===== config.mk =====
export PLATFORM = asap7
export DESIGN_NAME = debam_pipe_mult
export DESIGN_NICKNAME = d
export VERILOG_FILES = /design/src/rtl/debam_pipe_mult.sv
export SDC_FILE = /design/constraint.sdc
export NUM_CORES = 1
export LEC_CHECK = 0
export ABC_AREA = 1
export ABC_CLOCK_PERIOD_IN_PS = 322
export BUFFER_PORTS_ARGS = -buffer_cell BUFx4_ASAP7_75t_R
export CORE_MARGIN = 2
export CORE_UTILIZATION = 55
export CORNER = BC
export DETAILED_ROUTE_END_ITERATION = 7
export HOLD_SLACK_MARGIN = 3.0
export PLACE_DENSITY = 0.81
export SYNTH_ARGS = -nofsm -noshare
export SYNTH_HDL_FRONTEND = slang
export SYNTH_SLANG_ARGS = --single-unit

===== constraint.sdc =====
# times in ps, capacitances in fF
create_clock -name clock -period 322 [get_ports clock]
set_clock_uncertainty 15 [all_clocks]
set_input_delay 64.4 -clock clock [delete_from_list [all_inputs] [get_ports clock]]
set_output_delay 64.4 -clock clock [all_outputs]
set_load 0.5 [all_outputs]

===== src/rtl/debam_pipe_mult.sv =====
// debam_pipe_mult: three-stage pipelined DeBAM approximate / exact multiplier.
//   Stage 1 (PPG) decodes B into radix-4 pair terms plus accurate MSB rows,
//   stage 2 (PPR) compresses the rows to sum/carry vectors with a 3:2 chain,
//   stage 3 (CPA) adds sum and carry into the output register.
// Ports:
//   clock, reset_n              rising-edge clock, async active-low reset
//   in_valid/in_ready           operand handshake (in_ready = no output stall)
//   in_a, in_b                  N-bit operands
//   in_exact, in_tag            per-op mode and sideband tag
//   out_valid/out_ready         result handshake
//   out_product                 2N-bit product
//   out_exact, out_tag          mode and tag of the op being presented
//   err_clr, err_count          only with DEBAM_ERR_STAT_EN: approximation
//                               error counter and its synchronous clear
// Optional feature macro: DEBAM_ERR_STAT_EN

module debam_pipe_mult #(
   parameter int unsigned N     = 8,
   parameter int unsigned M     = 2,
   parameter int unsigned TAG_W = 4
`ifdef DEBAM_ERR_STAT_EN
   ,parameter int unsigned CNT_W = 16
`endif
) (
   input  logic             clock,
   input  logic             reset_n,
   input  logic             in_valid,
   output logic             in_ready,
   input  logic [N-1:0]     in_a,
   input  logic [N-1:0]     in_b,
   input  logic             in_exact,
   input  logic [TAG_W-1:0] in_tag,
   output logic             out_valid,
   input  logic             out_ready,
   output logic [2*N-1:0]   out_product,
   output logic             out_exact,
   output logic [TAG_W-1:0] out_tag
`ifdef DEBAM_ERR_STAT_EN
   ,input  logic             err_clr
   ,output logic [CNT_W-1:0] err_count
`endif
);

   localparam int unsigned G  = (N - M) / 2;   // number of radix-4 pair groups
   localparam int unsigned R  = G + M;         // rows entering the CSA chain
   localparam int unsigned PW = 2 * N;

   typedef logic [PW-1:0] word_t;

   // Term selected by one B pair; t11 carries the mode-dependent "11" term.
   function automatic word_t pair_term(input logic [1:0] p, input word_t a, input word_t t11);
      word_t t;
      case (p)
         2'b00:   t = '0;
         2'b01:   t = a;
         2'b10:   t = a << 1;
         default: t = t11;
      endcase
      return t;
   endfunction

   logic  stall_c;
   word_t a_ext;

   // A global stall freezes every stage; no bubble collapsing.
   assign stall_c  = out_valid & ~out_ready;
   assign in_ready = ~stall_c;
   assign a_ext    = PW'(in_a);

   // ---------------- stage 1: partial-product generation ----------------
   word_t            pp_d [R];
   word_t            pp_q [R];
   logic             v1_q, ex1_q;
   logic [TAG_W-1:0] tag1_q;

   for (genvar g = 0; g < G; g++) begin : g_grp
      word_t t11;
      // approximate mode replaces A+2A by A|2A, dropping the carry chain
      assign t11     = in_exact ? (a_ext + (a_ext << 1)) : (a_ext | (a_ext << 1));
      assign pp_d[g] = pair_term(in_b[2*g +: 2], a_ext, t11) << (2 * g);
   end

   for (genvar i = 0; i < M; i++) begin : g_msb
      assign pp_d[G+i] = in_b[N-M+i] ? (a_ext << (N - M + i)) : '0;
   end

   always_ff @(posedge clock or negedge reset_n) begin : p_stage1
      if (!reset_n) begin
         v1_q   <= 1'b0;
         pp_q   <= '{default: '0};
         ex1_q  <= 1'b0;
         tag1_q <= '0;
      end else if (!stall_c) begin
         v1_q <= in_valid;
         if (in_valid) begin
            pp_q   <= pp_d;
            ex1_q  <= in_exact;
            tag1_q <= in_tag;
         end
      end
   end

   // ---------------- stage 2: carry-save reduction ----------------
   word_t            sum_d, car_d, sum_q, car_q;
   logic             v2_q, ex2_q;
   logic [TAG_W-1:0] tag2_q;

   debam_csa_chain #(.R(R), .W(PW)) u_csa (
      .rows_i  (pp_q),
      .sum_o   (sum_d),
      .carry_o (car_d)
   );

   always_ff @(posedge clock or negedge reset_n) begin : p_stage2
      if (!reset_n) begin
         v2_q   <= 1'b0;
         sum_q  <= '0;
         car_q  <= '0;
         ex2_q  <= 1'b0;
         tag2_q <= '0;
      end else if (!stall_c) begin
         v2_q <= v1_q;
         if (v1_q) begin
            sum_q  <= sum_d;
            car_q  <= car_d;
            ex2_q  <= ex1_q;
            tag2_q <= tag1_q;
         end
      end
   end

   // ---------------- stage 3: carry-propagate add ----------------
   always_ff @(posedge clock or negedge reset_n) begin : p_stage3
      if (!reset_n) begin
         out_valid   <= 1'b0;
         out_product <= '0;
         out_exact   <= 1'b0;
         out_tag     <= '0;
      end else if (!stall_c) begin
         out_valid <= v2_q;
         if (v2_q) begin
            out_product <= sum_q + car_q;
            out_exact   <= ex2_q;
            out_tag     <= tag2_q;
         end
      end
   end

`ifdef DEBAM_ERR_STAT_EN
   // Shadow exact datapath, advancing in lock-step with the main pipe.
   word_t ppx_d [R];
   word_t ppx_q [R];
   word_t sumx_d, carx_d, sumx_q, carx_q, prodx_q;

   for (genvar g = 0; g < G; g++) begin : g_grpx
      assign ppx_d[g] = pair_term(in_b[2*g +: 2], a_ext, a_ext + (a_ext << 1)) << (2 * g);
   end

   for (genvar i = 0; i < M; i++) begin : g_msbx
      assign ppx_d[G+i] = pp_d[G+i];
   end

   debam_csa_chain #(.R(R), .W(PW)) u_csax (
      .rows_i  (ppx_q),
      .sum_o   (sumx_d),
      .carry_o (carx_d)
   );

   always_ff @(posedge clock or negedge reset_n) begin : p_shadow
      if (!reset_n) begin
         ppx_q   <= '{default: '0};
         sumx_q  <= '0;
         carx_q  <= '0;
         prodx_q <= '0;
      end else if (!stall_c) begin
         if (in_valid) ppx_q   <= ppx_d;
         if (v1_q) begin
            sumx_q <= sumx_d;
            carx_q <= carx_d;
         end
         if (v2_q) prodx_q <= sumx_q + carx_q;
      end
   end

   // Count approximate results that differ from exact; clear has priority.
   always_ff @(posedge clock or negedge reset_n) begin : p_err_cnt
      if (!reset_n) begin
         err_count <= '0;
      end else if (err_clr) begin
         err_count <= '0;
      end else if (out_valid && out_ready && !out_exact && (out_product != prodx_q)
                   && (err_count != {CNT_W{1'b1}})) begin
         err_count <= err_count + CNT_W'(1);
      end
   end
`endif

endmodule

// debam_csa_chain: linear 3:2 compressor chain reducing R rows to sum/carry.
// Ports: rows_i (R rows of W bits), sum_o, carry_o (carry already shifted).
// Results are modulo 2^W, which is exact since the product fits in W bits.
module debam_csa_chain #(
   parameter int unsigned R = 5,
   parameter int unsigned W = 16
) (
   input  logic [W-1:0] rows_i [R],
   output logic [W-1:0] sum_o,
   output logic [W-1:0] carry_o
);

   logic [W-1:0] s_c [1:R-1];
   logic [W-1:0] c_c [1:R-1];

   assign s_c[1] = rows_i[0];
   assign c_c[1] = rows_i[1];

   for (genvar i = 2; i < R; i++) begin : g_csa
      assign s_c[i] = s_c[i-1] ^ c_c[i-1] ^ rows_i[i];
      assign c_c[i] = ((s_c[i-1] & c_c[i-1]) | (s_c[i-1] & rows_i[i])
                       | (c_c[i-1] & rows_i[i])) << 1;
   end

   assign sum_o   = s_c[R-1];
   assign carry_o = c_c[R-1];

endmodule

===== asap7_excerpts/config.mk =====
# From asap7/config.mk (excerpt)
# A value set with ?= is a default, which the design's own settings replace.
export DONT_USE_CELLS          = *x1p*_ASAP7* *xp*_ASAP7*
export DONT_USE_CELLS          += SDF* ICG*
export IO_PLACER_H             ?= M4
export IO_PLACER_V             ?= M5
export PLACE_DENSITY ?= 0.60
export MIN_ROUTING_LAYER       ?= M2
export MIN_CLK_ROUTING_LAYER   ?= M4
export MAX_ROUTING_LAYER       ?= M7

===== asap7_excerpts/tech.lef =====
# From asap7/lef/asap7_tech_1x_201209.lef (excerpt)
LAYER M2
  TYPE ROUTING ;
  DIRECTION HORIZONTAL ;
  WIDTH 0.018 ;
  PITCH 0.045 0.036 ;
END M2
LAYER M3
  TYPE ROUTING ;
  DIRECTION VERTICAL ;
  PITCH 0.036 ;
  WIDTH 0.018 ;
END M3
LAYER M4
  TYPE ROUTING ;
  DIRECTION HORIZONTAL ;
  PITCH 0.048 ;
  WIDTH 0.024 ;
END M4
LAYER M5
  TYPE ROUTING ;
  DIRECTION VERTICAL ;
  PITCH 0.048 ;
  WIDTH 0.024 ;
END M5
LAYER M6
  TYPE ROUTING ;
  DIRECTION HORIZONTAL ;
  PITCH 0.064 ;
  WIDTH 0.032 ;
END M6
LAYER M7
  TYPE ROUTING ;
  DIRECTION VERTICAL ;
  PITCH 0.064 ;
  WIDTH 0.032 ;
  TYPE ROUTING ;
  DIRECTION VERTICAL ;
END M7
# From asap7/lef/asap7sc7p5t_28_R_1x_220121a.lef (excerpt)
SITE asap7sc7p5t
  CLASS CORE ;
  SIZE 0.054 BY 0.270 ;
END asap7sc7p5t

===== asap7_excerpts/setRC.tcl =====
# From asap7/setRC.tcl (excerpt)
# kohm/um and fF/um, for estimates until the routed wires are extracted.
set_layer_rc -layer M2 -resistance 4.62311E-02 -capacitance 1.84542E-01
set_layer_rc -layer M3 -resistance 3.63251E-02 -capacitance 1.53955E-01
set_layer_rc -layer M4 -resistance 2.03083E-02 -capacitance 1.89434E-01
set_layer_rc -layer M5 -resistance 1.93005E-02 -capacitance 1.71593E-01
set_layer_rc -layer M6 -resistance 1.18619E-02 -capacitance 1.76146E-01
set_layer_rc -layer M7 -resistance 1.25311E-02 -capacitance 1.47030E-01
set_wire_rc -signal -resistance 3.23151E-02 -capacitance 1.73323E-01
set_wire_rc -clock -resistance 5.13971E-02 -capacitance 1.44549E-01

===== asap7_excerpts/cells.lib =====
/* An excerpt, not the whole library; the values are those that the flow read. Cells: for some kinds
   of gate, the type with the most total area after synthesis (run 1). Some cells of the worst setup
   path after layout (run 1) are included. Delay tables are given for some arcs of that path, cut to
   the rows and columns near its slews and loads. Of an arc's conditions, only those that set its
   delay on the path are kept. The other tables are samples, cut to their first index points. Units
   and nominal conditions, the same in each file, are given once. Everything else is left out. */
/* asap7/lib/NLDM/asap7sc7p5t_AO_RVT_FF_nldm_211120.lib.gz */
library (asap7sc7p5t_AO_RVT_FF_nldm_211120) {
  delay_model : table_lookup;
  capacitive_load_unit (1,ff);
  leakage_power_unit : "1pW";
  time_unit : "1ps";
  voltage_unit : "1V";
  input_threshold_pct_fall : 50;
  input_threshold_pct_rise : 50;
  nom_temperature : 0;
  nom_voltage : 0.77;
  output_threshold_pct_fall : 50;
  output_threshold_pct_rise : 50;
  slew_lower_threshold_pct_fall : 10;
  slew_lower_threshold_pct_rise : 10;
  slew_upper_threshold_pct_fall : 90;
  slew_upper_threshold_pct_rise : 90;
  operating_conditions (PVT_0P77V_0C) {
    process : 1;
    temperature : 0;
    voltage : 0.77;
  }
  lu_table_template (delay_template_7x7_x1) {
    variable_1 : input_net_transition;
    variable_2 : total_output_net_capacitance;
  }
  cell (AO21x1_ASAP7_75t_R) {
    area : 0.08748;
    leakage_power () {
      value : 82.0151;
    }
    pin (Y) {
      direction : output;
      function : "(A1 * A2) + (B)";
      max_capacitance : 46.08;
    }
    pin (A1) {
      direction : input;
      capacitance : 0.620008;
      rise_capacitance : 0.620008;
      fall_capacitance : 0.611597;
    }
    pin (A2) {
      direction : input;
      capacitance : 0.634173;
      rise_capacitance : 0.634173;
      fall_capacitance : 0.634001;
    }
    pin (B) {
      direction : input;
      capacitance : 0.634463;
      rise_capacitance : 0.626818;
      fall_capacitance : 0.634463;
    }
  }
  cell (AOI21x1_ASAP7_75t_R) {
    area : 0.11664;
    pin (Y) {
      direction : output;
      function : "(!A1 * !B) + (!A2 * !B)";
      max_capacitance : 23.04;
      timing () {
        related_pin : "A2";
        timing_sense : negative_unate;
        timing_type : combinational;
        cell_rise (delay_template_7x7_x1) {
          index_1 ("5, 10, 20, 40");
          index_2 ("0.72, 1.44");
          values ( \
            "7.57595, 9.43794", \
            "8.77546, 10.6628", \
            "10.5845, 12.7651", \
            "13.1869, 15.8286" \
          );
        }
      }
    }
    pin (A1) {
      direction : input;
      capacitance : 1.23979;
      rise_capacitance : 1.22328;
      fall_capacitance : 1.23979;
    }
    pin (A2) {
      direction : input;
      capacitance : 1.08977;
      rise_capacitance : 1.08884;
      fall_capacitance : 1.08977;
    }
    pin (B) {
      direction : input;
      capacitance : 1.24162;
      rise_capacitance : 1.24162;
      fall_capacitance : 1.23913;
    }
  }
}
/* asap7/lib/NLDM/asap7sc7p5t_INVBUF_RVT_FF_nldm_220122.lib.gz */
library (asap7sc7p5t_INVBUF_RVT_FF_nldm_211120) {
  lu_table_template (delay_template_7x7_x1) {
    variable_1 : input_net_transition;
    variable_2 : total_output_net_capacitance;
  }
  cell (INVx1_ASAP7_75t_R) {
    area : 0.04374;
    pin (Y) {
      direction : output;
      function : "!A";
      max_capacitance : 46.08;
      timing () {
        related_pin : "A";
        timing_sense : negative_unate;
        timing_type : combinational;
        cell_fall (delay_template_7x7_x1) {
          index_1 ("20, 40, 80");
          index_2 ("0.72, 1.44, 2.88");
          values ( \
            "7.4414, 10.1602, 14.3589", \
            "9.35102, 13.0167, 18.6943", \
            "11.6061, 16.525, 24.021" \
          );
        }
      }
    }
    pin (A) {
      direction : input;
      capacitance : 0.683716;
      rise_capacitance : 0.683678;
      fall_capacitance : 0.683716;
    }
  }
}
/* asap7/lib/NLDM/asap7sc7p5t_OA_RVT_FF_nldm_211120.lib.gz */
library (asap7sc7p5t_OA_RVT_FF_nldm_211120) {
  lu_table_template (delay_template_7x7_x1) {
    variable_1 : input_net_transition;
    variable_2 : total_output_net_capacitance;
  }
  cell (OAI21x1_ASAP7_75t_R) {
    area : 0.11664;
    pin (Y) {
      direction : output;
      function : "(!A1 * !A2) + (!B)";
      max_capacitance : 46.08;
      timing () {
        related_pin : "A2";
        timing_sense : negative_unate;
        timing_type : combinational;
        cell_rise (delay_template_7x7_x1) {
          index_1 ("5, 10, 20, 40");
          index_2 ("0.72, 1.44, 2.88, 5.76, 11.52");
          values ( \
            "7.62249, 9.5004, 13.1941, 20.5259, 35.1274", \
            "8.79694, 10.7015, 14.4116, 21.754, 36.3768", \
            "10.6223, 12.7978, 16.8088, 24.1873, 38.8103", \
            "13.2696, 15.9262, 20.5735, 28.794, 43.4584" \
          );
        }
      }
    }
    pin (A1) {
      direction : input;
      capacitance : 1.23921;
      rise_capacitance : 1.23921;
      fall_capacitance : 1.22492;
    }
    pin (A2) {
      direction : input;
      capacitance : 1.07892;
      rise_capacitance : 1.07761;
      fall_capacitance : 1.07892;
    }
    pin (B) {
      direction : input;
      capacitance : 1.37889;
      rise_capacitance : 1.37827;
      fall_capacitance : 1.37889;
    }
  }
}
/* asap7/lib/NLDM/asap7sc7p5t_SIMPLE_RVT_FF_nldm_211120.lib.gz */
library (asap7sc7p5t_SIMPLE_RVT_FF_nldm_250407) {
  lu_table_template (delay_template_7x7) {
    variable_1 : input_net_transition;
    variable_2 : total_output_net_capacitance;
  }
  cell (FAx1_ASAP7_75t_R) {
    area : 0.20412;
    cell_leakage_power : 145.43;
    leakage_power () {
      value : 145.43;
    }
    pin (CON) {
      direction : output;
      function : "(!A * !B) + (!A * !CI) + (!B * !CI)";
      max_capacitance : 46.08;
      timing () {
        related_pin : "CI";
        timing_sense : negative_unate;
        timing_type : combinational;
        when : "(!A * B)";
        cell_rise (delay_template_7x7) {
          index_1 ("5, 10, 20");
          index_2 ("0.72, 1.44, 2.88, 5.76");
          values ( \
            "13.4748, 17.357, 24.9282, 39.8634", \
            "14.9002, 18.8075, 26.4331, 41.4159", \
            "17.9819, 21.8717, 29.5052, 44.5427" \
          );
        }
      }
    }
    pin (SN) {
      direction : output;
      function : "(A * B * !CI) + (A * !B * CI) + (!A * B * CI) + (!A * !B * !CI)";
      max_capacitance : 46.08;
    }
    pin (A) {
      direction : input;
      capacitance : 2.04328;
      rise_capacitance : 2.04328;
      fall_capacitance : 2.0414;
    }
    pin (B) {
      direction : input;
      capacitance : 2.24198;
      rise_capacitance : 2.23871;
      fall_capacitance : 2.24198;
    }
    pin (CI) {
      direction : input;
      capacitance : 1.65129;
      rise_capacitance : 1.64904;
      fall_capacitance : 1.65129;
    }
  }
  cell (NOR2x1_ASAP7_75t_R) {
    area : 0.08748;
    cell_leakage_power : 45.8729;
    leakage_power () {
      value : 45.8729;
    }
    pin (Y) {
      direction : output;
      function : "(!A * !B)";
      max_capacitance : 46.08;
      timing () {
        related_pin : "A";
        timing_sense : negative_unate;
        timing_type : combinational;
        cell_fall (delay_template_7x7) {
          index_1 ("20, 40, 80");
          index_2 ("0.72, 1.44, 2.88, 5.76");
          values ( \
            "10.7685, 13.0528, 16.8839, 23.7075", \
            "13.8616, 16.8677, 21.8466, 29.9675", \
            "18.0619, 21.9238, 28.4973, 39.1519" \
          );
        }
      }
    }
    pin (A) {
      direction : input;
      capacitance : 1.08944;
      rise_capacitance : 1.05275;
      fall_capacitance : 1.08944;
    }
    pin (B) {
      direction : input;
      capacitance : 1.10419;
      rise_capacitance : 1.10419;
      fall_capacitance : 1.10223;
    }
  }
  cell (XNOR2x2_ASAP7_75t_R) {
    area : 0.16038;
    pin (Y) {
      direction : output;
      function : "(A * B) + (!A * !B)";
      max_capacitance : 92.16;
      timing () {
        related_pin : "B";
        timing_sense : negative_unate;
        timing_type : combinational;
        when : "!A";
        cell_fall (delay_template_7x7) {
          index_1 ("10, 20");
          index_2 ("1.44, 2.88, 5.76");
          values ( \
            "25.7601, 28.3497, 32.6001", \
            "27.6704, 30.2613, 34.5213" \
          );
        }
      }
    }
    pin (A) {
      direction : input;
      capacitance : 1.08224;
      rise_capacitance : 1.07583;
      fall_capacitance : 1.08224;
    }
    pin (B) {
      direction : input;
      capacitance : 1.01434;
      rise_capacitance : 1.01434;
      fall_capacitance : 0.918217;
    }
  }
}
/* asap7/lib/NLDM/asap7sc7p5t_SEQ_RVT_FF_nldm_220123.lib */
library (asap7sc7p5t_SEQ_RVT_FF_nldm_220123) {
  lu_table_template (delay_template_7x7) {
    variable_1 : input_net_transition;
    variable_2 : total_output_net_capacitance;
  }
  power_lut_template (passive_power_template_7x1) {
    variable_1 : input_transition_time;
  }
  cell (DFFASRHQNx1_ASAP7_75t_R) {
    area : 0.37908;
    leakage_power () {
      value : 190.671;
    }
    pin (QN) {
      direction : output;
      function : "IQN";
      max_capacitance : 46.08;
      timing () {
        related_pin : "CLK";
        timing_sense : non_unate;
        timing_type : rising_edge;
        cell_rise (delay_template_7x7) {
          index_1 ("20, 40, 80");
          index_2 ("1.44, 2.88, 5.76, 11.52");
          values ( \
            "44.7092, 50.5411, 60.2201, 76.7139", \
            "48.6359, 54.4694, 64.1477, 80.6348", \
            "53.786, 59.6159, 69.2883, 85.7843" \
          );
        }
      }
    }
    pin (CLK) {
      direction : input;
      capacitance : 0.503152;
      rise_capacitance : 0.503152;
      fall_capacitance : 0.502958;
      internal_power () {
        when : "(!D * !RESETN * !SETN * !QN)";
        rise_power (passive_power_template_7x1) {
          index_1 ("5, 10");
          values ( \
            "0.3345, 0.32966" \
          );
        }
      }
    }
    pin (D) {
      direction : input;
      capacitance : 0.623429;
      rise_capacitance : 0.623429;
      fall_capacitance : 0.620511;
    }
    pin (RESETN) {
      direction : input;
      capacitance : 0.802909;
      rise_capacitance : 0.802909;
      fall_capacitance : 0.800303;
    }
    pin (SETN) {
      direction : input;
      capacitance : 1.16446;
      rise_capacitance : 1.16211;
      fall_capacitance : 1.16446;
    }
    ff (IQN,IQNN) {
      clear : "!SETN";
      clocked_on : "CLK";
      next_state : "!D";
      preset : "!RESETN";
    }
  }
}

=== Use of the excerpt's cells after synthesis (run 1) ===
{| class="wikitable"
|+ Cells by type
! cell !! number !! total area (µm²)
|-
| DFFASRHQNx1 || 106 || 40.182
|-
| AO21x1 || 96 || 8.398
|-
| NOR2x1 || 77 || 6.736
|-
| FAx1 || 24 || 4.899
|-
| INVx1 || 106 || 4.636
|-
| OAI21x1 || 28 || 3.266
|-
| AOI21x1 || 23 || 2.683
|-
| XNOR2x2 || 9 || 1.443
|-
| types not in the excerpt (24) || 182 || 20.325
|-
| total || 651 || 92.568
|}

=== Slew, load and delay along the final worst setup path (run 1) ===
Extracted parasitics: loads include the wires, and delays are computed at the effective capacitance, not at the whole load.

* Path type: register to register
* Launch clock arrival: 49.7 ps

{| class="wikitable"
|+ Arcs
! cell !! pins !! edges !! wire delay to the input (ps) !! slew at the input (ps) !! output load (fF) !! arc delay (ps)
|-
| DFFASRHQNx1 || CLK -> QN || rise -> rise || 0.0 || 24.2 || 3.44 || 53.1
|-
| NOR2x1 || A -> Y || rise -> fall || 0.2 || 31.3 || 1.68 || 15.9
|-
| FAx1 || CI -> CON || fall -> rise || 0.1 || 17.6 || 3.14 || 30.0
|-
| INVx1 || A -> Y || rise -> fall || 0.2 || 50.5 || 1.74 || 15.2
|-
| FAx1 || CI -> CON || fall -> rise || 0.1 || 19.7 || 2.19 || 25.7
|-
| NOR3x1 || B -> Y || rise -> fall || 0.1 || 40.4 || 2.44 || 22.0
|-
| OAI21x1 || A2 -> Y || fall -> rise || 0.2 || 24.2 || 3.79 || 19.9
|-
| INVx1 || A -> Y || rise -> fall || 0.3 || 29.4 || 1.17 || 10.2
|-
| AOI21x1 || A2 -> Y || fall -> rise || 0.1 || 12.6 || 1.11 || 10.3
|-
| XNOR2x2 || B -> Y || rise -> fall || 0.1 || 14.1 || 1.16 || 26.0
|-
| OAI21x1 || A2 -> Y || fall -> rise || 0.1 || 7.8 || 0.69 || 8.2
|}

* Data arrival time: 287.9 ps
* Required time: 343.5 ps
* Slack: 55.6 ps

==> results.md, run 1 <==
* # resized after CTS at 0
* Xor/xnor cell area share of the yosys netlist at 0.04505
* GP Congestion at 0.5642
* Most frequent cells in the layout: 106 x INVx1, 106 x DFFASRHQNx1, 106 x TIEHIx1
* Hold slack at between 15 and 20 ps
* Synth unique cells at 32
* Wirelength per Cell at 1.745 µm
* CTS Root Cell: BUFx4
* CTS Sinks at around 110
* Vias in the first global route at about 5,400
* M2 Wirelength at between 500 and 600 µm
* Crit path kind: reg -> reg
* Initial Util at 0.5652
* Detailed Place HPWL at between 1000 and 1500 µm
* Fin crit share at 0.8273
* DRC viols at 0
* Measured slew at the worst slew-check pin at 145.5 ps
* CTS tree: built
* Largest family of logic cells by synthesized area: compound AO/OA/AOI/OAI gates
* Rows at 47
* RSZ-0062 raised after global routing: false
* Placed insts at between 800 and 900
* ANT nets after route at 0
* Die Area at approximately 290 µm²
* Yosys top cell by area: DFFASRHQNx1
* Largest fanout on the critical path at 4
* Setup_tns at 0 ps
* Die height at about 17 µm
* Max Root-Sink Buffers at 2
* CP Capture Type: flip-flop
* Syn. warnings at 1
* Gr usage total at 0.06773
* Share of cells above drive strength 1 at 0.1773
* Util after Layout at 0.6437
* Finished Layout Cells at between 800 and 900
* Peak supply drop at roughly 5200 µV
* PD cells at 21,240 nW/µm²
* Worst setup margin at roughly 56 ps
* H-tree Lvls at 3
* Via density at between 6 and 7
* Maximum number of pins on one net before global-route repair at 54
* Yosys reg bits at 106
* # IOs at 48
* Port bufs at 47
* Final Max Slew Viols at 0
* Top layer in use: M5
* Tmin final at 266.4 ps
* Critical-path top delay cell: DFFASRHQNx1
* Hold Fails Final Rpt at 0
* Slew headroom at 0.5454
* Post-Syn Area at approximately 93 µm²
* Pre-CTS WS at 43.02 ps
* Syn-to-layout area delta at 13.89%
* Final setup viols at 0
* Hold_buf cts at 2
* Simple-Gate Fraction of Synth Area at 0.1613
* Startpoint Class: flip-flop
* Worst-path cell chain: NOR2x1, FAx1, INVx1, FAx1, NOR3x1, OAI21x1, INVx1, AOI21x1, XNOR2x2, OAI21x1
* Core Area at ~160 µm²
* R2R Setup Slk at 56 ps
* Post-synthesis instance total at 651
* Status: finished, final reports clean
* CTS clk-pin slew, worst paths at between 20 and 25 ps
* Peak Freq at 3.754 GHz
* Register area share after synthesis at 0.4341
* CTS Buf Count at 9
* M3 WL at about 770 µm
* Total gr overflow at 0
* First-pass DRT Iterations at 4
* N_diodes at 0
* Adder-Cell Fraction of Synth Area at 0.05717
* Hold Path Class: in -> async
* DR vias at 5,845
* Top cells by area, synth: DFFASRHQNx1 43%, AO21x1 9.1%, NOR2x1 7.3%, FAx1 5.3%, INVx1 5.0%
* Drt first-iter violations at between 150 and 200
* Req. time, crit path at approximately 340 ps
* Avg Cell Area, Syn at about 0.14 µm²
* CP arrival at about 290 ps
* Nets at about 850
* Routed WL at between 1500 and 2000 µm
* Post-CTS Repair Setup Buffers at 0
* Skew-Pair Late Insertion Delay at 51 ps
* CP peak stage delay at around 53 ps
* M4 wire length at 179 µm
* Post-synthesis compound-gate area fraction at 0.2221
* FF-to-FF Start: sum_q[5]$_DFFE_PN0P_
* FF-to-FF End: out_product[12]$_DFFE_PN0P_
* Max_cap viols at 0
* Chip width at 16.97 µm
* Static Leakage at roughly 48 nW
* First-pass GRT wire length at 2607 µm
* Post-synth top area share at 0.4341
* Setup crit start: sum_q[5]$_DFFE_PN0P_
* Reg2reg path depth at 10
## layer usage
layer  up-vias  track usage
M7           -            0
M2        3208       0.1647
M4          31      0.01344
M3         384       0.1338
M1        2222            -
M5           0      0.01840
M6           0            0
## state kept, by name, summed over array words and instances, names as in the netlist
name         count
tag2_q           4
out_product     16
out_exact        1
ex2_q            1
out_valid        1
v2_q             1
out_tag          4
ex1_q            1
tag1_q           4
pp_q            46
car_q           11
sum_q           15
v1_q             1
## cells in the mapped netlist, drive strengths merged
cell type  number
INV           110
FA             24
NAND3           5
TIEHI           1
AO21           96
XOR2           17
BUF            30
NAND2          31
AOI22           3
AO22           14
AND3           25
NOR2           78
OAI21          28
AOI21          23
OAI22           6
AND2           18
OR2             1
AOI221          9
AND4            1
OA21           12
MAJ             3
NOR3            1
DFFASRHQN     106
XNOR2           9
## critical path: cells and delay by family (launching register included)
family	cells	cell delay [ps]
AO/OA/AOI/OAI	3	38
XOR/XNOR	1	26
adder cells (fa/ha/maj)	2	56
buffers and inverters	2	25
flip-flops	1	53
AND/OR/NAND/NOR	2	38
## per-stage QoR
stage,area (µm²),total power [W]
2_1_floorplan,97.16,0.001797
3_3_place_gp,103.2,0.001971
3_5_place_dp,103.2,0.001990
4_1_cts,105.4,0.002250
5_1_grt,105.4,0.002327
6_report,105.4,0.002239
## worst max-delay path by stage
stage	cells after the start	end
after floorplan	10	out_product[12]$_DFFE_PN0P_
after global placement	12	pp_q[56]$_DFFE_PN0P_
after detailed placement	12	pp_q[56]$_DFFE_PN0P_
after CTS	10	out_product[12]$_DFFE_PN0P_
after global routing	10	out_product[12]$_DFFE_PN0P_
final	10	out_product[12]$_DFFE_PN0P_
## report_power, final
part,switching [W],internal (W),leakage (nW)
Sequential,0.000130,0.000671,11.9
Combinational,0.000602,0.000565,35.1
Clock,0.000184,0.0000863,1.25
Total,0.000916,0.00132,48.3
## area by class of cell
cell class	instances	area (µm²)
clock buffers	9	0.9185
well taps	94	2.741
clock inverters	7	1.137
flip-flops and latches	106	40.18
tie cells	106	4.636
repair buffers	59	5.992
fillers	872	58.35
inverters	110	4.870
multi-input cells	404	44.95
## logic make-up (layout without fill, tap and decap cells)
group,after synthesis,in the layout
compound gates,191,191
simple gates,160,160
fa+ha+maj,27,27
other cells,1,106
flops,106,106
buf+inv,140,185
xor+xnor,26,26
No activity file was read; power rests on OpenSTA's default activity.
==> inputs of run 2 (changes only) <==
--- a/config.mk
+++ b/config.mk
@@ -6,14 +6,14 @@
 export NUM_CORES = 1
 export LEC_CHECK = 0
 export ABC_AREA = 1
-export ABC_CLOCK_PERIOD_IN_PS = 322
+export ABC_CLOCK_PERIOD_IN_PS = 220
 export BUFFER_PORTS_ARGS = -buffer_cell BUFx4_ASAP7_75t_R
 export CORE_MARGIN = 2
 export CORE_UTILIZATION = 55
 export CORNER = BC
 export DETAILED_ROUTE_END_ITERATION = 7
 export HOLD_SLACK_MARGIN = 3.0
-export PLACE_DENSITY = 0.81
+export PLACE_DENSITY = 0.84
 export SYNTH_ARGS = -nofsm -noshare
 export SYNTH_HDL_FRONTEND = slang
 export SYNTH_SLANG_ARGS = --single-unit
==> constraint.sdc (replaced) <==
# times in ps, capacitances in fF
create_clock -name clock -period 220 [get_ports clock]
set_clock_uncertainty 15 [all_clocks]
set_input_delay 44 -clock clock [delete_from_list [all_inputs] [get_ports clock]]
set_output_delay 44 -clock clock [all_outputs]
set_load 0.5 [all_outputs]
==> run 2 against run 1 <==
The run now ends with negative setup slack unresolved. Final cell count up 4.9%. Critical path type unchanged. Worst setup slack worse by 79 ps. Utilization increased by 2.4 points. Via count is 2.8% higher. Fmax rose by 9.5%. Combinational power grew 58%. Sequential power rose by 45%. Die area did not move. Non-clock buffer count increased by 44. Sequential cell count stayed put. Sequential share of layout area shrank 1.4 points.
==> results.md, run 2 (same netlist as run 1, synthesis figures left out) <==
* Measured slew at the worst slew-check pin at 75.05 ps (-70.42 ps)
* Nets at 889 (+5.2%)
* P_int at 0.002052 W (+55%)
* CP peak stage delay at 52 ps (about the same)
* Gr busiest metal: M2
* Critical-path top delay cell: DFFASRHQNx1
* Reg2reg path depth at 6 (-4)
* Slew headroom at 0.7655 (+0.2201)
* Setup_tns at -114.6 ps (-114.6 ps)
* Fin crit share at 1.106 (+0.2787)
* Fill count at 745 (-15%)
* Overall Power at 0.003417 W (+53%)
* Hold Fails Final Rpt at 0 (unchanged)
* DR vias at 6,007 (+2.8%)
* Bufs and invs on worst path at 1 (-1)
* Design area at 109.4 µm² (+3.7%)
* GP Congestion at 0.5726 (+1.5%)
* Port bufs at 47 (unchanged)
* Initial Util at 0.5652 (unchanged)
* Cell repeated most along the worst path: FAx1
* Wirelength per Cell at 1.731 µm (-0.84%)
* CTS Root Cell: BUFx4
* Hold_sp: in_tag[2]
* Die height at 16.97 µm (unchanged)
* Max_cap viols at 0 (unchanged)
* Drt first-iter violations at 171 (-1.7%)
* CTS tree: built
* Sequential Power Share at 0.341 (-0.017)
* Total gr overflow at 0 (unchanged)
* Sw Share at 0.3995 (-0.009525)
* Chip width at 16.97 µm (unchanged)
* Net Sw Power at 0.001365 W (+49%)
* DRC viols at 0 (unchanged)
* Peak Freq at 4.110 GHz (+9.5%)
* Max reg flops at 46 (unchanged)
* M4 GRT Util at 0.01468 (+0.001235)
* N_diodes at 0 (unchanged)
* Skew-Pair Late Insertion Delay at 50 ps (about the same)
* # IOs at 48 (unchanged)
* Hold path endpoint: tag1_q[2]$_DFFE_PN0P_
* First-pass GRT wire length at 2774 µm (+6.4%)
* Tmin final at 243.3 ps (-23.07 ps)
* First-pass DRT Iterations at 4 (unchanged)
* Grt M3 use at 0.1516 (+0.01784)
* Hold Path Class: in -> reg
* Worst-path cell chain: FAx1, INVx1, FAx1, FAx1, NOR2x1, AO21x1
* Multi-input logic area at 45.01 µm² (+0.13%)
* Vias in the first global route at 5,790 (+8.2%)
* Regs by FF count: pp_q (46), out_product (16), sum_q (15)
* CP Capture Type: flip-flop
* Share of cells above drive strength 1 at 0.2225 (+0.04521)
* CP arrival at 264 ps (-23 ps)
* Die Area at 288.1 µm² (unchanged)
* FF-to-FF Start: pp_q[57]$_DFFE_PN0P_
* Gr usage total at 0.07210 (+0.004372)
* CTS Buf Count at 9 (unchanged)
* CTS Sinks at 106 (unchanged)
* CTS clk-pin slew, worst paths at 23 ps (about the same)
* Reg area at 40.18 µm² (unchanged)
* Biggest register: pp_q
* Crit path kind: reg -> reg
* H-tree Lvls at 3 (unchanged)
* Startpoint Class: flip-flop
* Syn-to-layout area delta at 18.13%
* Req. time, crit path at 241 ps (-102 ps)
* Final Max Slew Viols at 0 (unchanged)
* Largest fanout on the critical path at 2 (-2)
* GR Util M2 at 0.1627 (-0.001981)
* Logic pwr share at 0.541 (+0.019)
* Core Area at 163.8 µm² (unchanged)
* R2R Setup Slk at -23 ps (-79 ps)
* FF-to-FF End: sum_q[9]$_DFFE_PN0P_
* Max Root-Sink Buffers at 2 (unchanged)
* Most frequent cells in the layout: 106 x DFFASRHQNx1, 106 x TIEHIx1, 105 x INVx1
* Static Leakage at 52.24 nW (+8.2%)
* Status: finished with violations
* Detailed Place HPWL at 1288 µm (+5.6%)
* Placed cell areas at 106.4 µm² (+3.1%)
* RSZ-0062 raised after global routing: true
* Clock network fraction of total power at 0.118 (-0.003)
* Peak supply drop at 8661 µV (+65%)
* Via density at 6.397 (-2.0%)
* PD cells at 31,250 nW/µm² (+47%)
* Worst setup margin at -23.34 ps (-78.93 ps)
* Maximum number of pins on one net before global-route repair at 45 (-17%)
* Critical path's top delay family: adder cells
* Final setup viols at 12 (+12)
* Rows at 47 (unchanged)
* ANT nets after route at 0 (unchanged)
* Worst hold path depth at 3
* Violated checks: negative setup slack
* Routed WL at 1625 µm (+4.0%)
==> run 2: cell count changes in the layout (fill, tap and decap cells not counted), sizes merged <==
| cell | previous run | this run |
|---|---|---|
| CKINVDC | 2 | 1 |
| BUF | 68 | 113 |
==> run 2: layout make-up <==
cell class              count  area share
clock buffers              10     0.01053
clock inverters             6    0.007067
inverters                 110     0.04467
multi-input cells         404      0.4116
flip-flops and latches    106      0.3675
well taps                  94     0.02507
tie cells                 106     0.04240
repair buffers            103     0.09120
==> run 2: routing by layer <==
metal | vias to the layer above | routed length [µm]
M2 | 3320 | 570
M6 | 0 | 0
M3 | 343 | 851
M4 | 38 | 161
M1 | 2306 | -
M5 | 0 | 42
M7 | - | 0
==> run 2: power groups by stage <==
stage / Sequential [W] / Clock (W) / Combinational [W]
finish: 0.00116 / 0.000405 / 0.00185
global route: 0.00118 / 0.000425 / 0.00194
CTS: 0.00117 / 0.000408 / 0.00182
detailed placement: 0.00119 / 0 / 0.00180
global placement: 0.00118 / 0 / 0.00177
floorplan: 0.00117 / 0 / 0.00146
==> run 2: how the worst max path moves through the flow <==
stage	startpoint	endpoint	cells after the start
final	pp_q[57]$_DFFE_PN0P_	sum_q[9]$_DFFE_PN0P_	6
after global routing	pp_q[57]$_DFFE_PN0P_	sum_q[9]$_DFFE_PN0P_	6
after CTS	pp_q[57]$_DFFE_PN0P_	sum_q[9]$_DFFE_PN0P_	6
after detailed placement	pp_q[57]$_DFFE_PN0P_	sum_q[9]$_DFFE_PN0P_	6
after global placement	pp_q[57]$_DFFE_PN0P_	sum_q[9]$_DFFE_PN0P_	6
after floorplan	sum_q[5]$_DFFE_PN0P_	out_product[12]$_DFFE_PN0P_	10
==> run 2: what timing repair did <==
action	4_1_cts	5_1_grt
pin swaps	6	9
resized for setup	2	1
setup buffers	4	3
endpoints found under the setup margin	11	15
hold buffers	2	3
hold endpoints to repair	22	3
==> run 2: worst min-delay path: stages <==
cell and delay (ps):
BUFx4 15, AND3x1 12, AO21x1 13
==> run 2: metrics by stage <==
stage	hold WS (ps)	util	setup slack, ps	cells
finish	5.813	0.6677	-23.34	939
floorplan	12.10	-	-31.74	756
global placement	24.65	0.6497	-19.00	912
global route	3.341	0.6677	-32.79	939
CTS	3.199	0.6649	-23.47	934
detailed placement	25.12	0.6497	-19.32	912
==> inputs of run 3 (changes only) <==
--- a/config.mk
+++ b/config.mk
@@ -6,14 +6,16 @@
 export NUM_CORES = 1
 export LEC_CHECK = 0
 export ABC_AREA = 1
-export ABC_CLOCK_PERIOD_IN_PS = 220
+export ABC_CLOCK_PERIOD_IN_PS = 245
 export BUFFER_PORTS_ARGS = -buffer_cell BUFx4_ASAP7_75t_R
 export CORE_MARGIN = 2
 export CORE_UTILIZATION = 55
 export CORNER = BC
+export CTS_BUF_LIST = BUFx2_ASAP7_75t_R BUFx4_ASAP7_75t_R BUFx8_ASAP7_75t_R
 export DETAILED_ROUTE_END_ITERATION = 7
 export HOLD_SLACK_MARGIN = 3.0
-export PLACE_DENSITY = 0.84
+export PLACE_DENSITY = 0.81
+export SLEW_MARGIN = 20
 export SYNTH_ARGS = -nofsm -noshare
 export SYNTH_HDL_FRONTEND = slang
 export SYNTH_SLANG_ARGS = --single-unit
==> constraint.sdc (replaced) <==
# times in ps, capacitances in fF
create_clock -name clock -period 245 [get_ports clock]
set_clock_uncertainty 15 [all_clocks]
set_input_delay 49 -clock clock [delete_from_list [all_inputs] [get_ports clock]]
set_output_delay 49 -clock clock [all_outputs]
set_load 0.5 [all_outputs]
==> run 3 against run 2 <==
The flow still finishes with violations (negative setup slack). Combinational power decreased by 14%. First-iteration DRC count increased by 2.9%. Sequential cell count unchanged. Cell area decreased by 2.4%. Wire length decreased by 3.1%. Register-to-register slack improved by 17 ps. Clock power decreased by 18%. Die area unchanged. Largest cell class unchanged. Sequential share of layout area increased by 0.90 points. Via count decreased by 1.4%. Sequential power decreased by 9%. Worst setup slack improved by 17 ps.
==> results.md, run 3 (same netlist as run 1, synthesis figures left out) <==
* First-pass GRT wire length at 2641 µm (-4.8%)
* Skew-Pair Late Insertion Delay at 50 ps (about the same)
* CTS Buf Count at 9 (unchanged)
* Hold Fails Final Rpt at 0 (unchanged)
* Measured slew at the worst slew-check pin at 88.80 ps (+13.75 ps)
* N_diodes at 0 (unchanged)
* Vias in the first global route at 5,596 (-3.4%)
* Routed WL at 1574 µm (-3.1%)
* GP Congestion at 0.5734 (+0.14%)
* Regs by FF count: pp_q (46), out_product (16), sum_q (15)
* Port bufs at 47 (unchanged)
* Peak supply drop at 8239 µV (-4.9%)
* Finished Layout Cells at 914 (-2.7%)
* Die Area at 288.1 µm² (unchanged)
* CTS clk-pin slew, worst paths at 23 ps (about the same)
* Hold slack at 8.597 ps (+2.784 ps)
* Fill count at 827 (+11%)
* Bufs and invs on worst path at 1 (unchanged)
* Slew headroom at 0.7225 (-0.04298)
* Worst-path cell chain: FAx1, INVx1, FAx1, FAx1, NOR2x1, AO21x1
* Detailed Place HPWL at 1245 µm (-3.4%)
* # IOs at 48 (unchanged)
* Final setup viols at 2 (-10)
* Crit path kind: reg -> reg
* Largest fanout on the critical path at 2 (unchanged)
* Gr usage total at 0.06856 (-0.003542)
* Placed cell areas at 104.8 µm² (-1.5%)
* CTS Sinks at 106 (unchanged)
* Max reg flops at 46 (unchanged)
* Share of cells above drive strength 1 at 0.1963 (-0.02614)
* ANT nets after route at 0 (unchanged)
* Pre-CTS WS at -0.7740 ps (+18.54 ps)
* Biggest register: pp_q
* Via density at 6.482 (+1.3%)
* Design area at 106.7 µm² (-2.4%)
* Util after Layout at 0.6517 (-0.01594)
* CP arrival at 273 ps (+9 ps)
* Max Root-Sink Buffers at 2 (unchanged)
* Syn-to-layout area delta at 15.31%
* Most frequent cells in the layout: 106 x INVx1, 106 x DFFASRHQNx1, 106 x TIEHIx1
* Hold Path Class: in -> async
* Startpoint Class: flip-flop
* Maximum number of pins on one net before global-route repair at 52 (+16%)
* H-tree Lvls at 3 (unchanged)
* Final Max Slew Viols at 0 (unchanged)
* Core Area at 163.8 µm² (unchanged)
* Die height at 16.97 µm (unchanged)
* Nets at 864 (-2.8%)
* CP Capture Type: flip-flop
* Worst setup margin at -6.315 ps (+17.02 ps)
* Req. time, crit path at 267 ps (+26 ps)
* CTS Root Cell: BUFx4
* Rows at 47 (unchanged)
* Static Leakage at 50.02 nW (-4.3%)
* Wirelength per Cell at 1.722 µm (-0.49%)
* PD cells at 27,770 nW/µm² (-11%)
* Initial Util at 0.5652 (unchanged)
* Critical-path top delay cell: DFFASRHQNx1
* Peak Freq at 3.979 GHz (-3.2%)
* Cell repeated most along the worst path: FAx1
* RSZ-0062 raised after global routing: true
* Fin crit share at 1.026 (-0.08029)
* Critical path's top delay family: adder cells
* Total gr overflow at 0 (unchanged)
* Chip width at 16.97 µm (unchanged)
* Violated checks: negative setup slack
* Drt first-iter violations at 176 (+2.9%)
* DRC viols at 0 (unchanged)
* CTS tree: built
* Placed insts at 893 (-2.1%)
* Tmin final at 251.3 ps (+7.980 ps)
* Status: finished with violations
* Max_cap viols at 0 (unchanged)
* CP peak stage delay at 53 ps (about the same)
* DR vias at 5,925 (-1.4%)
* First-pass DRT Iterations at 4 (unchanged)
## run 3: worst paths after layout
check                                      from                     endpoint  slack (ps)  cells past startpoint
max reg2reg                pp_q[39]$_DFFE_PN0P_         sum_q[7]$_DFFE_PN0P_          -6                      6
min reg2reg                pp_q[65]$_DFFE_PN0P_         sum_q[1]$_DFFE_PN0P_          23                      1
min                                     reset_n  out_product[15]$_DFFE_PN0P_           9                      2
max                        pp_q[39]$_DFFE_PN0P_         sum_q[7]$_DFFE_PN0P_          -6                      6
max in group asynchronous               reset_n         pp_q[26]$_DFFE_PN0P_         135                      3
min in group clock                    in_tag[2]        tag1_q[2]$_DFFE_PN0P_          10                      3
## run 3: timing repair
action / 4_1_cts / 5_1_grt
pin swaps: 0 / 11
hold endpoints to repair: 44 / 0
gates resized for setup: 0 / 1
setup buffers: 0 / 4
hold buffers: 1 / 0
setup endpoints to repair: 1 / 6
## run 3: worst reg2reg max path, stage by stage (launching register included)
cell and delay (ps):
DFFASRHQNx1 53, FAx1 37, INVx1 14, FAx1 50, FAx1 46, NOR2x1 11
AO21x1 12
## run 3: power breakdown
group	leakage (nW)	switching [W]	internal, W
Clock	1.09	0.000222	0.000109
Combinational	37.0	0.000808	0.000778
Sequential	11.9	0.000166	0.000882
Total	50.0	0.00120	0.00177
## run 3: per-layer routing
metal,part of all wire,wire length (µm),track usage
M2,0.36,572,0.1610
M5,0.018,28,0.01557
M7,0,0,0
M3,0.52,818,0.1413
M4,0.098,154,0.01509
M6,0,0,0
## run 3: through the flow
step                power, W  TNS, ps
global placement    0.002618        0
floorplan           0.002361   -6.739
CTS                 0.002963   -4.134
finish              0.002965   -10.10
detailed placement  0.002646   -1.930
global route        0.003083   -33.64
## run 3: layout make-up
cell class                      count  area (µm²)  area share
Inverter                          110       4.870     0.04562
Sequential cell                   106       40.18      0.3765
Clock buffer                       10      0.9914    0.009288
Clock inverter                      6      0.4957    0.004644
Timing Repair Buffer               78       7.873     0.07376
Tie cell                          106       4.636     0.04344
Tap cell                           94       2.741     0.02568
Multi-Input combinational cell    404       44.95      0.4211
